<file path="config.mk">
export PLATFORM = asap7
export DESIGN_NAME = alu_issue_ctrl
export DESIGN_NICKNAME = d
export VERILOG_FILES = /design/src/rtl/alu_issue_ctrl.sv
export SDC_FILE = /design/constraint.sdc
export NUM_CORES = 1
export LEC_CHECK = 0
export BUFFER_PORTS_ARGS = -buffer_cell BUFx4_ASAP7_75t_R
export CAP_MARGIN = 20
export CELL_PAD_IN_SITES_DETAIL_PLACEMENT = 0
export CELL_PAD_IN_SITES_GLOBAL_PLACEMENT = 1
export CORE_MARGIN = 2
export CORE_UTILIZATION = 40
export CORNER = WC
export CTS_CLUSTER_SIZE = 28
export DETAILED_ROUTE_END_ITERATION = 8
export HOLD_SLACK_MARGIN = 5.0
export PLACE_DENSITY_LB_ADDON = 0.1
export RECOVER_POWER = 50
export SLEW_MARGIN = 20
export SYNTH_ARGS = -nofsm -noshare
export SYNTH_HDL_FRONTEND = slang
export SYNTH_SLANG_ARGS = --single-unit
</file>
<file path="constraint.sdc">
# times in ps, capacitances in fF
create_clock -name CLK -period 730 [get_ports CLK]
set_input_delay 36.5 -clock CLK [delete_from_list [all_inputs] [get_ports CLK]]
set_output_delay 36.5 -clock CLK [all_outputs]
set_load 3 [all_outputs]
</file>
<file path="src/rtl/alu_issue_ctrl.sv">
// Issue controller ahead of the ALU: collects command + operands and drives the ALU input bus.
// Latency: accept -> COLLECT -> ISSUE, at least 3 cycles per command; multiplies add MUL_LAT-1 idle cycles.
// Backpressure: one command in flight; CMD/A/B READY are decoded only from internal state, never from inputs.
module alu_issue_ctrl #(
    parameter int WIDTH   = 8,
    parameter int C_WIDTH = 4,
    parameter int TIMEOUT = 16,
    parameter int MUL_LAT = 3
) (
    input  logic               CLK,
    input  logic               RST,
    input  logic               CMD_VALID,
    output logic               CMD_READY,
    input  logic               CMD_MODE,
    input  logic [C_WIDTH-1:0] CMD_OP,
    input  logic               CMD_CIN,
    input  logic               A_VALID,
    output logic               A_READY,
    input  logic [WIDTH-1:0]   A_DATA,
    input  logic               B_VALID,
    output logic               B_READY,
    input  logic [WIDTH-1:0]   B_DATA,
    output logic               CE,
    output logic               MODE,
    output logic [C_WIDTH-1:0] CMD,
    output logic [WIDTH-1:0]   OPA,
    output logic [WIDTH-1:0]   OPB,
    output logic               CIN,
    output logic [1:0]         INP_VALID,
    output logic               TIMEOUT_ERR,
    output logic               BUSY
);

    localparam int TW = $clog2(TIMEOUT + 1);
    localparam int MW = (MUL_LAT > 2) ? $clog2(MUL_LAT) : 1;

    typedef enum logic [1:0] {S_IDLE, S_COLLECT, S_ISSUE, S_MUL_WAIT} state_t;

    state_t             state, state_nxt;
    logic               run;
    logic               mode_q, cin_q;
    logic [C_WIDTH-1:0] op_q;
    logic [1:0]         need, held, held_nxt;
    logic [TW-1:0]      timer;
    logic [MW-1:0]      mcnt;
    logic               tmo, tmo_nxt;
    logic               cmd_hs, a_hs, b_hs, partial, is_mul;
    logic               mode_r, cin_r;
    logic [C_WIDTH-1:0] cmd_r;
    logic [WIDTH-1:0]   opa_r, opb_r;

    // Operand-need mask (bit0 = A, bit1 = B); unknown codes fall through to two operands.
    function automatic logic [1:0] need_of(input logic m, input logic [C_WIDTH-1:0] op);
        logic [1:0] n;
        n = 2'b11;
        if (m) begin
            if (op == C_WIDTH'(4) || op == C_WIDTH'(5))
                n = 2'b01;
            else if (op == C_WIDTH'(6) || op == C_WIDTH'(7))
                n = 2'b10;
        end else begin
            if (op == C_WIDTH'(6) || op == C_WIDTH'(8) || op == C_WIDTH'(9))
                n = 2'b01;
            else if (op == C_WIDTH'(7) || op == C_WIDTH'(10) || op == C_WIDTH'(11))
                n = 2'b10;
        end
        return n;
    endfunction

    // run gates CMD_READY so nothing is accepted while reset is (or was just) active.
    assign CMD_READY = run && (state == S_IDLE);
    assign A_READY   = (state == S_COLLECT) && need[0] && !held[0];
    assign B_READY   = (state == S_COLLECT) && need[1] && !held[1];
    assign cmd_hs    = CMD_VALID && CMD_READY;
    assign a_hs      = A_VALID && A_READY;
    assign b_hs      = B_VALID && B_READY;
    assign held_nxt  = held | {b_hs, a_hs};
    // Partial presentation: two-operand command with exactly one operand captured.
    assign partial   = (state == S_COLLECT) && (need == 2'b11) && (held[0] ^ held[1]);
    assign is_mul    = mode_q && (op_q == C_WIDTH'(9) || op_q == C_WIDTH'(10));

    assign CE          = run;
    assign MODE        = mode_r;
    assign CMD         = cmd_r;
    assign CIN         = cin_r;
    assign OPA         = opa_r;
    assign OPB         = opb_r;
    assign INP_VALID   = (state == S_ISSUE) ? need : (partial ? held : 2'b00);
    assign TIMEOUT_ERR = tmo;
    assign BUSY        = (state != S_IDLE);

    // State register.
    always_ff @(posedge CLK) begin
        if (RST)
            state <= S_IDLE;
        else
            state <= state_nxt;
    end

    // Next-state decode, including the partial-presentation timeout.
    always_comb begin
        state_nxt = state;
        tmo_nxt   = 1'b0;
        case (state)
            S_IDLE: begin
                if (cmd_hs)
                    state_nxt = S_COLLECT;
            end
            S_COLLECT: begin
                if ((held_nxt & need) == need) begin
                    state_nxt = S_ISSUE;
                end else if (partial && timer == TW'(TIMEOUT - 1)) begin
                    state_nxt = S_IDLE;
                    tmo_nxt   = 1'b1;
                end
            end
            S_ISSUE: begin
                state_nxt = (is_mul && MUL_LAT > 1) ? S_MUL_WAIT : S_IDLE;
            end
            S_MUL_WAIT: begin
                if (mcnt == MW'(MUL_LAT - 2))
                    state_nxt = S_IDLE;
            end
            default: state_nxt = S_IDLE;
        endcase
    end

    // Command latch, held flags, partial timer, multiply wait counter and error pulse.
    always_ff @(posedge CLK) begin
        if (RST) begin
            run    <= 1'b0;
            tmo    <= 1'b0;
            mode_q <= 1'b0;
            op_q   <= '0;
            cin_q  <= 1'b0;
            need   <= 2'b00;
            held   <= 2'b00;
            timer  <= '0;
            mcnt   <= '0;
        end else begin
            run <= 1'b1;
            tmo <= tmo_nxt;
            if (cmd_hs) begin
                mode_q <= CMD_MODE;
                op_q   <= CMD_OP;
                cin_q  <= CMD_CIN;
                need   <= need_of(CMD_MODE, CMD_OP);
                held   <= 2'b00;
                timer  <= '0;
            end else if (state == S_COLLECT) begin
                held <= tmo_nxt ? 2'b00 : held_nxt;
                if (partial)
                    timer <= timer + TW'(1);
            end
            if (state == S_ISSUE)
                mcnt <= '0;
            else if (state == S_MUL_WAIT)
                mcnt <= mcnt + MW'(1);
        end
    end

    // ALU-facing registers: command fields move only when an operand is captured, so they
    // stay frozen whenever INP_VALID is 00.
    always_ff @(posedge CLK) begin
        if (RST) begin
            mode_r <= 1'b0;
            cmd_r  <= '0;
            cin_r  <= 1'b0;
            opa_r  <= '0;
            opb_r  <= '0;
        end else begin
            if (a_hs)
                opa_r <= A_DATA;
            if (b_hs)
                opb_r <= B_DATA;
            if (a_hs || b_hs) begin
                mode_r <= mode_q;
                cmd_r  <= op_q;
                cin_r  <= cin_q;
            end
        end
    end

endmodule

</file>
==> results of run 1 <==
[placed cells by master, fill, tap and decap left out]
| cell type | Yosys | layout |
|---|---|---|
| BUFx4 | 0 | 56 |
| INVx1 | 49 | 51 |
| DFFHQNx1 | 43 | 43 |
| BUFx2 | 25 | 31 |
| NAND2x1 | 29 | 29 |
| OA211x2 | 28 | 28 |
| AND3x1 | 11 | 11 |
| AND2x2 | 8 | 8 |
| OA21x2 | 7 | 7 |
| OR5x1 | 7 | 7 |
| AO21x1 | 7 | 7 |
| NOR2x1 | 6 | 6 |
| OR3x1 | 4 | 4 |
| XNOR2x2 | 3 | 3 |
| OR4x1 | 3 | 3 |
| AND4x1 | 3 | 3 |
| OA31x2 | 3 | 3 |
| AOI21x1 | 2 | 2 |
| BUFx4f | 0 | 2 |
| OR2x2 | 1 | 1 |
| OAI22x1 | 1 | 1 |
| OA33x2 | 1 | 1 |
| AOI211x1 | 1 | 1 |
| AO211x2 | 1 | 1 |
| XOR2x2 | 1 | 1 |
| AND5x1 | 1 | 1 |
| AO31x2 | 1 | 1 |
| AOI22x1 | 1 | 1 |
| AOI221x1 | 1 | 1 |
| BUFx24 | 0 | 1 |
[worst paths after layout]
check,end,cells after the start,from
setup / recovery,CIN,5,state[1]
hold / removal,need[0],4,CMD_OP[1]
setup reg to reg,CIN,5,state[1]
hold reg to reg,timer[0],2,timer[0]
[power by group through the flow]
stage | Clock, mW | Combinational, mW | Sequential [mW]
finish | 0.0381 | 0.0213 | 0.0610
global route | 0.0407 | 0.0226 | 0.0613
CTS | 0.0389 | 0.0216 | 0.0611
detailed placement | 0 | 0.0200 | 0.0634
global placement | 0 | 0.0200 | 0.0634
floorplan | 0 | 0.0172 | 0.0619
[registers in the layout, indices dropped and copies added (netlist names), 2 cells and up]
register and flops:
OPA 8, held 2, op_q 4, CMD 4, need 2, OPB 8, state 2, timer 5
mcnt 2
[per-stage QoR]
| stage | utilization, % | power (mW) | hold WS (ps) | instances |
|---|---|---|---|---|
| floorplan | - | 0.07910 | 33.03 | 265 |
| CTS | 51.06 | 0.1216 | 5.231 | 377 |
| global placement | 47.73 | 0.08344 | 72.93 | 348 |
| finish | 51.17 | 0.1205 | 13.37 | 379 |
| detailed placement | 47.73 | 0.08345 | 73.30 | 348 |
| global route | 51.17 | 0.1246 | 9.382 | 379 |
[area by class of cell]
cell class / instances / area share (%)
Clock buffer: 8 / 2.628
Timing Repair Buffer: 82 / 19.32
Tap cell: 64 / 4.737
Inverter: 51 / 5.662
Sequential cell: 43 / 31.83
Multi-Input combinational cell: 131 / 35.83
[logic make-up (layout without fill, tap and decap cells)]
family                 count (synthesis)  after routing  share of synthesized area [%]
XOR/XNOR                               4              4                          1.978
buffers and inverters                 91            141                          17.81
AO/OA/AOI/OAI                         54             54                          20.86
AND/OR/NAND/NOR                       73             73                          20.68
flip-flops                            43             43                          38.67
[critical path, stage by stage (launching register included)]
cell and delay (ps):
DFFHQNx1 125, INVx1 68, OR5x1 152, BUFx2 82
AO21x1 39, OA211x2 52
[layer usage]
metal	vias to the layer above	global-route usage, %	part of all wire [%]
M1	947	-	-
M2	1155	11.25	45
M3	92	7.414	40
M4	32	2.118	9.1
M5	0	1.755	5.1
M6	0	0	0
M7	-	0	0
==> run summary, run 1 <==
Setup ws final: 207.3 ps
Setup slack on the worst flop-to-flop path: 207 ps
Antenna fix cells: 0
Max cap viols: 0
Combinational Power Share: 17.7%
RSZ-0062 raised after global routing: false
Largest cells by area after synthesis: DFFHQNx1 (39%), OA211x2 (10%), NAND2x1 (7.8%)
Synth Flop Type: DFFHQNx1
Ys async rst share: 0%
Critical Path Start Type: flop
Dpl cell area: 36.74 µm²
Yosys top cell area share: 38.67%
Min cycle time layout: 522.7 ps
GR Overflow Total: 0
Synth cell count leaders: INVx1 (49), DFFHQNx1 (43), NAND2x1 (29)
CTS H-tree lvls: 2
Clk network pwr share: 31.7%
Seq cells post-synth: 43
Type of the worst min-delay path: in -> reg
Syn Inst Count: 265
Post-CTS Setup Inserts: 0
Global-route wire length before repair: 1.013 mm
CTS root buffer: BUFx2
Mapped Nets: 292
HPWL after DPL: 458.6 µm
Synth cell types: 31
WL final: 624 µm
Wire per inst: 1.646 µm
Core ar.: 76.98 µm²
Final Net Count: 341
Syn. warnings: 1
Post-CTS resize count: 0
Critical path arrival: 606 ps
Endpoints failing setup: 0
Routed Antenna Nets: 0
Die H: 13.00 µm
Clk_skew: 8.224 ps
Post-CTS Hold Fix Bufs: 21
Wl on M2: 283 µm
Fmax: 1.913 GHz
Largest net degree at the start of global routing: 35
Vias per cell: 5.873
Sw Ratio: 24.84%
WP data required: 813 ps
Clock Tree Buf Depth: 2
Clk Latency, worst-skew pair: 83 ps
Vias in the first global route: 2069
VDD IR max: 0.9947 mV
Leading area contributor after synthesis: DFFHQNx1
Seq pwr share: 50.6%
Crit Path Category: reg -> reg
Internal power: 89.99 µW
Placer Congestion: 0.5224
Sw Pwr: 29.93 µW
Ports: 57
Register area share after synthesis: 38.67%
Fill cells: 424
Port-buffer cells: 56
Starting density of the core: 42.12%
Worst-path maximum fanout: 16
Netlist Area Pre-Place: 32.43 µm²
Residual DRC: 0
Final Max Slew Viols: 0
Die area: 169.1 µm²
Die Wd: 13.00 µm
Slew margin rel.: 30.15%
Status: finished, final reports clean
Most frequent cell after synthesis: INVx1
Leakage: 575.4 nW
Area Growth Syn to Fin: 21.49%
Finished Cell Area: 39.40 µm²
Clk slew on worst S/H paths: 62 ps
DR WL M3: 251 µm
Initial DRC Count: 45
CTS buffer count: 5
TritonCTS clock tree: built
GRT Util Overall: 4.563%
DR vias: 2226
DR WL M4: 57 µm
Crit. End Element: flop
Slew @ Worst Pin: 223.5 ps
1st-pass router iterations: 3
Multi-input gate area: 14.11 µm²
Final hold vios: 0
Register area: 12.54 µm²
Fin Setup TNS: 0 ps
Clk sink count: 43
Rows: 32
Share of layout cells above drive strength 1: 45.71%
PwrDens: 3058 nW/µm²
Place WS: 240.8 ps
Final worst-path cycle share: 71.61%
Syn_area_per_cell: 0.1224 µm²
Power figures use the tool's default switching activity.
==> run 2: changes to the inputs <==
Settings changed: ABC_AREA set to 1, CORE_UTILIZATION 40 to 38.
Clock period 730 ps to 440 ps, I/O delays scaled along.
==> run summary, run 2 <==
Area Growth Syn to Fin: 29.01% (was 21.49%)
Clk slew on worst S/H paths: 72 ps (was 62 ps)
Max cap viols: 0 (unchanged)
VDD IR max: 1.261 mV (was 0.9947 mV)
Most frequent cell after synthesis: INVx1 (unchanged)
Setup ws final: 18.60 ps (was 207.3 ps)
Seq cells post-synth: 43 (unchanged)
Worst-path maximum fanout: 6 (was 16)
Port-buffer cells: 56 (unchanged)
Ys async rst share: 0% (unchanged)
Sw Pwr: 55.91 µW (was 29.93 µW)
WP data required: 418 ps (was 813 ps)
GRT Util Overall: 4.834% (was 4.563%)
Global-route wire length before repair: 1.048 mm (was 1.013 mm)
Min cycle time layout: 421.4 ps
Total design power: 190.1 µW (was 120.5 µW)
Antenna fix cells: 0 (unchanged)
Die Wd: 13.07 µm (was 13.00 µm)
Seq pwr share: 52.9% (was 50.6%)
Combinational Power Share: 22.6% (was 17.7%)
Register area share after synthesis: 40.11% (was 38.67%)
Status: finished, final reports clean (unchanged)
Yosys top cell area share: 40.11% (was 38.67%)
Ports: 57 (unchanged)
Final hold vios: 0 (unchanged)
Share of layout cells above drive strength 1: 49.09% (was 45.71%)
Wire per inst: 1.656 µm (was 1.646 µm)
CTS buffer count: 5 (unchanged)
1st-pass router iterations: 4 (was 3)
Syn. warnings: 1 (unchanged)
Place WS: 23.55 ps (was 240.8 ps)
Clk network pwr share: 24.5% (was 31.7%)
Final worst-path cycle share: 95.77%
TritonCTS clock tree: built (unchanged)
Finished Layout Cells: 392 (was 379)
Fmax: 2.373 GHz
Sw Ratio: 29.40% (was 24.84%)
Slew margin rel.: 67.25% (was 30.15%)
Leading area contributor after synthesis: DFFHQNx1 (unchanged)
Vias in the first global route: 2197 (was 2069)
Slew @ Worst Pin: 104.8 ps (was 223.5 ps)
Crit. End Element: output pin (was flop)
Largest net degree at the start of global routing: 18 (was 35)
Critical path arrival: 399 ps (was 606 ps)
Routed Antenna Nets: 0 (unchanged)
Clk sink count: 43 (unchanged)
Starting density of the core: 40.36% (was 42.12%)
Crit path max-delay cell type: DFFHQNx2 (was OR5x1)
Leakage: 579.0 nW (was 575.4 nW)
Type of the worst min-delay path: in -> reg (unchanged)
CTS root buffer: BUFx2 (unchanged)
Clk Latency, worst-skew pair: 87 ps (was 83 ps)
Placed cells: 342 (was 348)
Vias per cell: 5.579 (was 5.873)
Core ar.: 77.45 µm² (was 76.98 µm²)
Top cell by count, worst path: NOR2x2
Final Max Slew Viols: 0 (unchanged)
Clk_skew: 12.35 ps (was 8.224 ps)
Syn Inst Count: 244 (was 265)
Syn_area_per_cell: 0.1281 µm² (was 0.1224 µm²)
Die H: 13.07 µm (was 13.00 µm)
Mapped Nets: 271 (was 292)
WL final: 649 µm (was 624 µm)
Setup slack on the worst flop-to-flop path: 20 ps (was 207 ps)
Placer Congestion: 0.5486 (was 0.5224)
Largest cells by area after synthesis: DFFHQNx1 (40%), OA211x2 (7.5%), INVx1 (6.4%) (was DFFHQNx1 (39%), OA211x2 (10%), NAND2x1 (7.8%))
GR Overflow Total: 0 (unchanged)
Initial DRC Count: 32 (was 45)
RSZ-0062 raised after global routing: false (unchanged)
Clock Tree Buf Depth: 2 (unchanged)
Final Net Count: 354 (was 341)
Hold slack final: 12.46 ps (was 13.37 ps)
Endpoints failing setup: 0 (unchanged)
Commonest non-fill, non-tap cell in the layout: BUFx4 (unchanged)
Fin Setup TNS: 0 ps (unchanged)
Rows: 32 (unchanged)
DR vias: 2187 (was 2226)
PwrDens: 4715 nW/µm² (was 3058 nW/µm²)
Synth Flop Type: DFFHQNx1 (unchanged)
Netlist Area Pre-Place: 31.26 µm² (was 32.43 µm²)
Commonest cells after routing, fill and taps aside: BUFx4 (55), BUFx2 (50), INVx1 (45), DFFHQNx1 (42), NAND2x1 (21) (was BUFx4 (56), INVx1 (51), DFFHQNx1 (43), BUFx2 (31), NAND2x1 (29))
Die area: 170.8 µm² (was 169.1 µm²)
CTS H-tree lvls: 2 (unchanged)
Residual DRC: 0 (unchanged)
Worst path cell trace: INVx5 > NOR2x2 > NAND2x2 > NOR2x2 > AO32x1 > BUFx4 (was INVx1 > OR5x1 > BUFx2 > AO21x1 > OA211x2)
Synth cell types: 30 (was 31)
CP max stage delay: 119 ps (was 152 ps)
Internal power: 133.7 µW (was 89.99 µW)
HPWL after DPL: 488.8 µm (was 458.6 µm)
Synth cell count leaders: INVx1 (46), DFFHQNx1 (43), NAND2x1 (22) (was INVx1 (49), DFFHQNx1 (43), NAND2x1 (29))
Critical Path Start Type: flop (unchanged)
Crit Path Category: reg -> out (was reg -> reg)
==> run 2: kinds of logic after synthesis <==
family | after synthesis | synth area share, %
AND/OR/NAND/NOR | 56 | 17.68
flip-flops | 43 | 40.11
buffers and inverters | 75 | 15.90
XOR/XNOR | 2 | 1.026
AO/OA/AOI/OAI | 68 | 25.28
==> run 2: metal layers <==
layer,up-vias,GRT usage (%),wire (µm)
M1,936,-,-
M6,0,0,0
M3,106,9.097,295
M2,1109,9.474,234
M5,0,2.013,39
M7,-,0,0
M4,36,3.197,80
==> run 2: cell type report <==
| cell class | count | area, µm² |
|---|---|---|
| inverters | 47 | 2.129 |
| repair buffers | 104 | 9.244 |
| multi-input cells | 126 | 13.87 |
| clock buffers | 6 | 0.4811 |
| flip-flops and latches | 43 | 12.55 |
| clock inverters | 2 | 0.1895 |
| fillers | 427 | 37.12 |
| well taps | 64 | 1.866 |
==> run 2: path summary, 6_finish.rpt <==
| kind | depth (start not counted) | to | startpoint |
|---|---|---|---|
| worst min-delay path | 3 | op_q[2] | CMD_VALID |
| worst max-delay path | 6 | INP_VALID[0] | state[1] |
| worst max register to register | 8 | need[0] | state[1] |
| worst min register to register | 1 | timer[1] | timer[1] |
==> run 2: repair_timing <==
action,4_1_cts,5_1_grt
resized for setup,2,2
setup endpoints to repair,2,10
endpoints found under the hold margin,34,3
hold buffers,31,3
pin swaps,1,1
setup buffers,4,4
==> run 2: power groups by stage <==
stage          Combinational, mW  Clock [mW]  Sequential (mW)
2_1_floorplan             0.0288           0            0.104
3_3_place_gp              0.0372           0            0.105
3_5_place_dp              0.0372           0            0.105
4_1_cts                   0.0424      0.0473            0.101
5_1_grt                   0.0456      0.0504            0.101
6_report                  0.0430      0.0465            0.101
==> run 2: critical path: cells and delay by family (launching register included) <==
family | cells | cell delay [ps]
compound gates | 1 | 49
flops | 1 | 119
simple gates | 3 | 78
buf+inv | 2 | 69
==> run 2: per-stage QoR <==
step | util [%] | instance area [µm²]
after floorplan | - | 31.26
after global placement | 47.06 | 36.45
after detailed placement | 47.06 | 36.45
after CTS | 51.34 | 39.76
after global routing | 52.07 | 40.33
final | 52.07 | 40.33
==> run 3: changes to the inputs <==
Settings changed: RECOVER_POWER 50 to unset.
==> run summary, run 3 (same netlist as run 2, synthesis figures left out) <==
Wire per inst: 1.656 µm (unchanged)
Clk network pwr share: 24.4% (was 24.5%)
Setup slack on the worst flop-to-flop path: 22 ps (was 20 ps)
Antenna fix cells: 0 (unchanged)
Clk slew on worst S/H paths: 72 ps (about the same)
Internal power: 133.7 µW (about the same)
Status: finished, final reports clean (unchanged)
Clk_skew: 12.35 ps (unchanged)
Min-Delay Path Depth: 4 (was 3)
DR vias: 2187 (unchanged)
Finished Layout Cells: 392 (unchanged)
Endpoints failing setup: 0 (unchanged)
CTS H-tree lvls: 2 (unchanged)
Residual DRC: 0 (unchanged)
Reg-to-reg endpoint: need[0] (unchanged)
Vias per cell: 5.579 (unchanged)
Sw Pwr: 55.91 µW (about the same)
Worst path cell trace: INVx5 > NOR2x2 > NAND2x2 > NOR2x2 > AO32x1 > BUFx4 (unchanged)
Crit path max-delay cell type: DFFHQNx2 (unchanged)
Global-route wire length before repair: 1.048 mm (unchanged)
Core ar.: 77.45 µm² (unchanged)
Crit. End Element: output pin (unchanged)
Clk Latency, worst-skew pair: 87 ps (about the same)
Rows: 32 (unchanged)
GRT Util Overall: 4.834% (unchanged)
Max cap viols: 0 (unchanged)
Top cell by count, worst path: NOR2x2 (unchanged)
Fin Setup TNS: 0 ps (unchanged)
Die Wd: 13.07 µm (unchanged)
Area Growth Syn to Fin: 29.10% (was 29.01%)
DR WL M3: 295 µm (unchanged)
Placed cells: 342 (unchanged)
Final Max Slew Viols: 0 (unchanged)
Wl on M2: 234 µm (unchanged)
Final worst-path cycle share: 95.77% (unchanged)
WL final: 649 µm (unchanged)
PwrDens: 4713 nW/µm² (was 4715 nW/µm²)
Top sig layer: M5 (unchanged)
Delay-heaviest family, CP: flip-flops (unchanged)
Crit Path Category: reg -> out (unchanged)
Largest net degree at the start of global routing: 18 (unchanged)
Worst-path maximum fanout: 6 (unchanged)
Leakage: 579.7 nW (was 579.0 nW)
Sw Ratio: 29.40% (about the same)
CTS root buffer: BUFx2 (unchanged)
Slew margin rel.: 72.05% (was 67.25%)
Placer Congestion: 0.5486 (unchanged)
DR WL M4: 80 µm (unchanged)
Die H: 13.07 µm (unchanged)
Clock Tree Buf Depth: 2 (unchanged)
Seq pwr share: 52.9% (about the same)
Combinational Power Share: 22.6% (about the same)
Hold-critical path endpoint: CMD[2] (was op_q[2])
Final hold vios: 0 (unchanged)
Clk sink count: 43 (unchanged)
Routed Antenna Nets: 0 (unchanged)
WP data required: 418 ps (about the same)
Port-buffer cells: 56 (unchanged)
RR Startpoint: state[1] (unchanged)
Reg2Reg Depth: 8 (unchanged)
Fmax: 2.373 GHz (unchanged)
TritonCTS clock tree: built (unchanged)
VDD IR max: 1.261 mV (about the same)
Ports: 57 (unchanged)
Share of layout cells above drive strength 1: 49.09% (unchanged)
RSZ-0062 raised after global routing: false (unchanged)
1st-pass router iterations: 4 (unchanged)
HPWL after DPL: 488.8 µm (unchanged)
Total design power: 190.2 µW (was 190.1 µW)
Starting density of the core: 40.36% (unchanged)
Min cycle time layout: 421.4 ps (unchanged)
Critical Path Start Type: flop (unchanged)
Initial DRC Count: 32 (unchanged)
Type of the worst min-delay path: in -> reg (unchanged)
Commonest non-fill, non-tap cell in the layout: BUFx4 (unchanged)
CP max stage delay: 119 ps (about the same)
CTS buffer count: 5 (unchanged)
Bufs and invs on worst path: 2 (unchanged)
Die area: 170.8 µm² (unchanged)
Hold Startpoint: RST (was CMD_VALID)
GR Overflow Total: 0 (unchanged)
Slew @ Worst Pin: 89.43 ps (was 104.8 ps)
Vias in the first global route: 2197 (unchanged)
Commonest cells after routing, fill and taps aside: BUFx4 (56), BUFx2 (49), INVx1 (45), DFFHQNx1 (42), NAND2x1 (21) (was BUFx4 (55), BUFx2 (50), INVx1 (45), DFFHQNx1 (42), NAND2x1 (21))
Final Net Count: 354 (unchanged)
Critical path arrival: 399 ps (about the same)
run 3: cell types whose count changed in the layout (fill, tap and decap cells not counted):
cell	change
BUFx2	-1
BUFx4	+1
run 3: cell type report:
class | instances | area, µm²
multi-input cells | 126 | 13.87
repair buffers | 104 | 9.273
fillers | 427 | 37.09
clock inverters | 2 | 0.1895
inverters | 47 | 2.129
clock buffers | 6 | 0.4811
well taps | 64 | 1.866
flip-flops and latches | 43 | 12.55
run 3: power by group through the flow:
stage                     clock, mW  combinational [mW]  sequential (mW)
after floorplan                   0              0.0288            0.104
after global placement            0              0.0372            0.105
after detailed placement          0              0.0372            0.105
after CTS                    0.0473              0.0424            0.101
after global routing         0.0504              0.0456            0.101
final                        0.0465              0.0430            0.101
run 3: metrics by stage:
step	setup WS (ps)	hold slack, ps	utilization (%)	cell area (µm²)
after floorplan	1.063	35.22	-	31.26
after global placement	24.92	74.55	47.06	36.45
after detailed placement	23.55	74.90	47.06	36.45
after CTS	3.982	11.72	51.34	39.76
after global routing	0.8002	5.082	52.11	40.36
final	18.60	11.76	52.11	40.36
run 3: tightest hold or removal path, cell delays in order:
cell and delay, ps:
BUFx2 19, BUFx4 48, AOI21x1 18, OA21x2 25
run 3: what timing repair did:
item                       CTS  global route
resized for setup            2             2
cloned                       0             0
setup endpoints to repair    2            10
setup buffers                4             4
hold buffers                31             3
hold endpoints to repair    34             3
pin swaps                    1             1
run 3: per-layer routing:
metal / vias up / global-route usage, %
M3: 106 / 9.097
M2: 1109 / 9.474
M4: 36 / 3.197
M5: 0 / 2.013
M1: 936 / -
M7: - / 0
M6: 0 / 0
run 3: how the worst max path moves through the flow:
| stage | startpoint | endpoint | depth (start not counted) |
|---|---|---|---|
| final | state[1] | INP_VALID[0] | 6 |
| after global routing | held[1] | INP_VALID[1] | 6 |
| after CTS | held[1] | INP_VALID[1] | 6 |
| after detailed placement | state[1] | TIMEOUT_ERR | 8 |
| after global placement | state[1] | OPA[7] | 8 |
| after floorplan | state[1] | CIN | 9 |
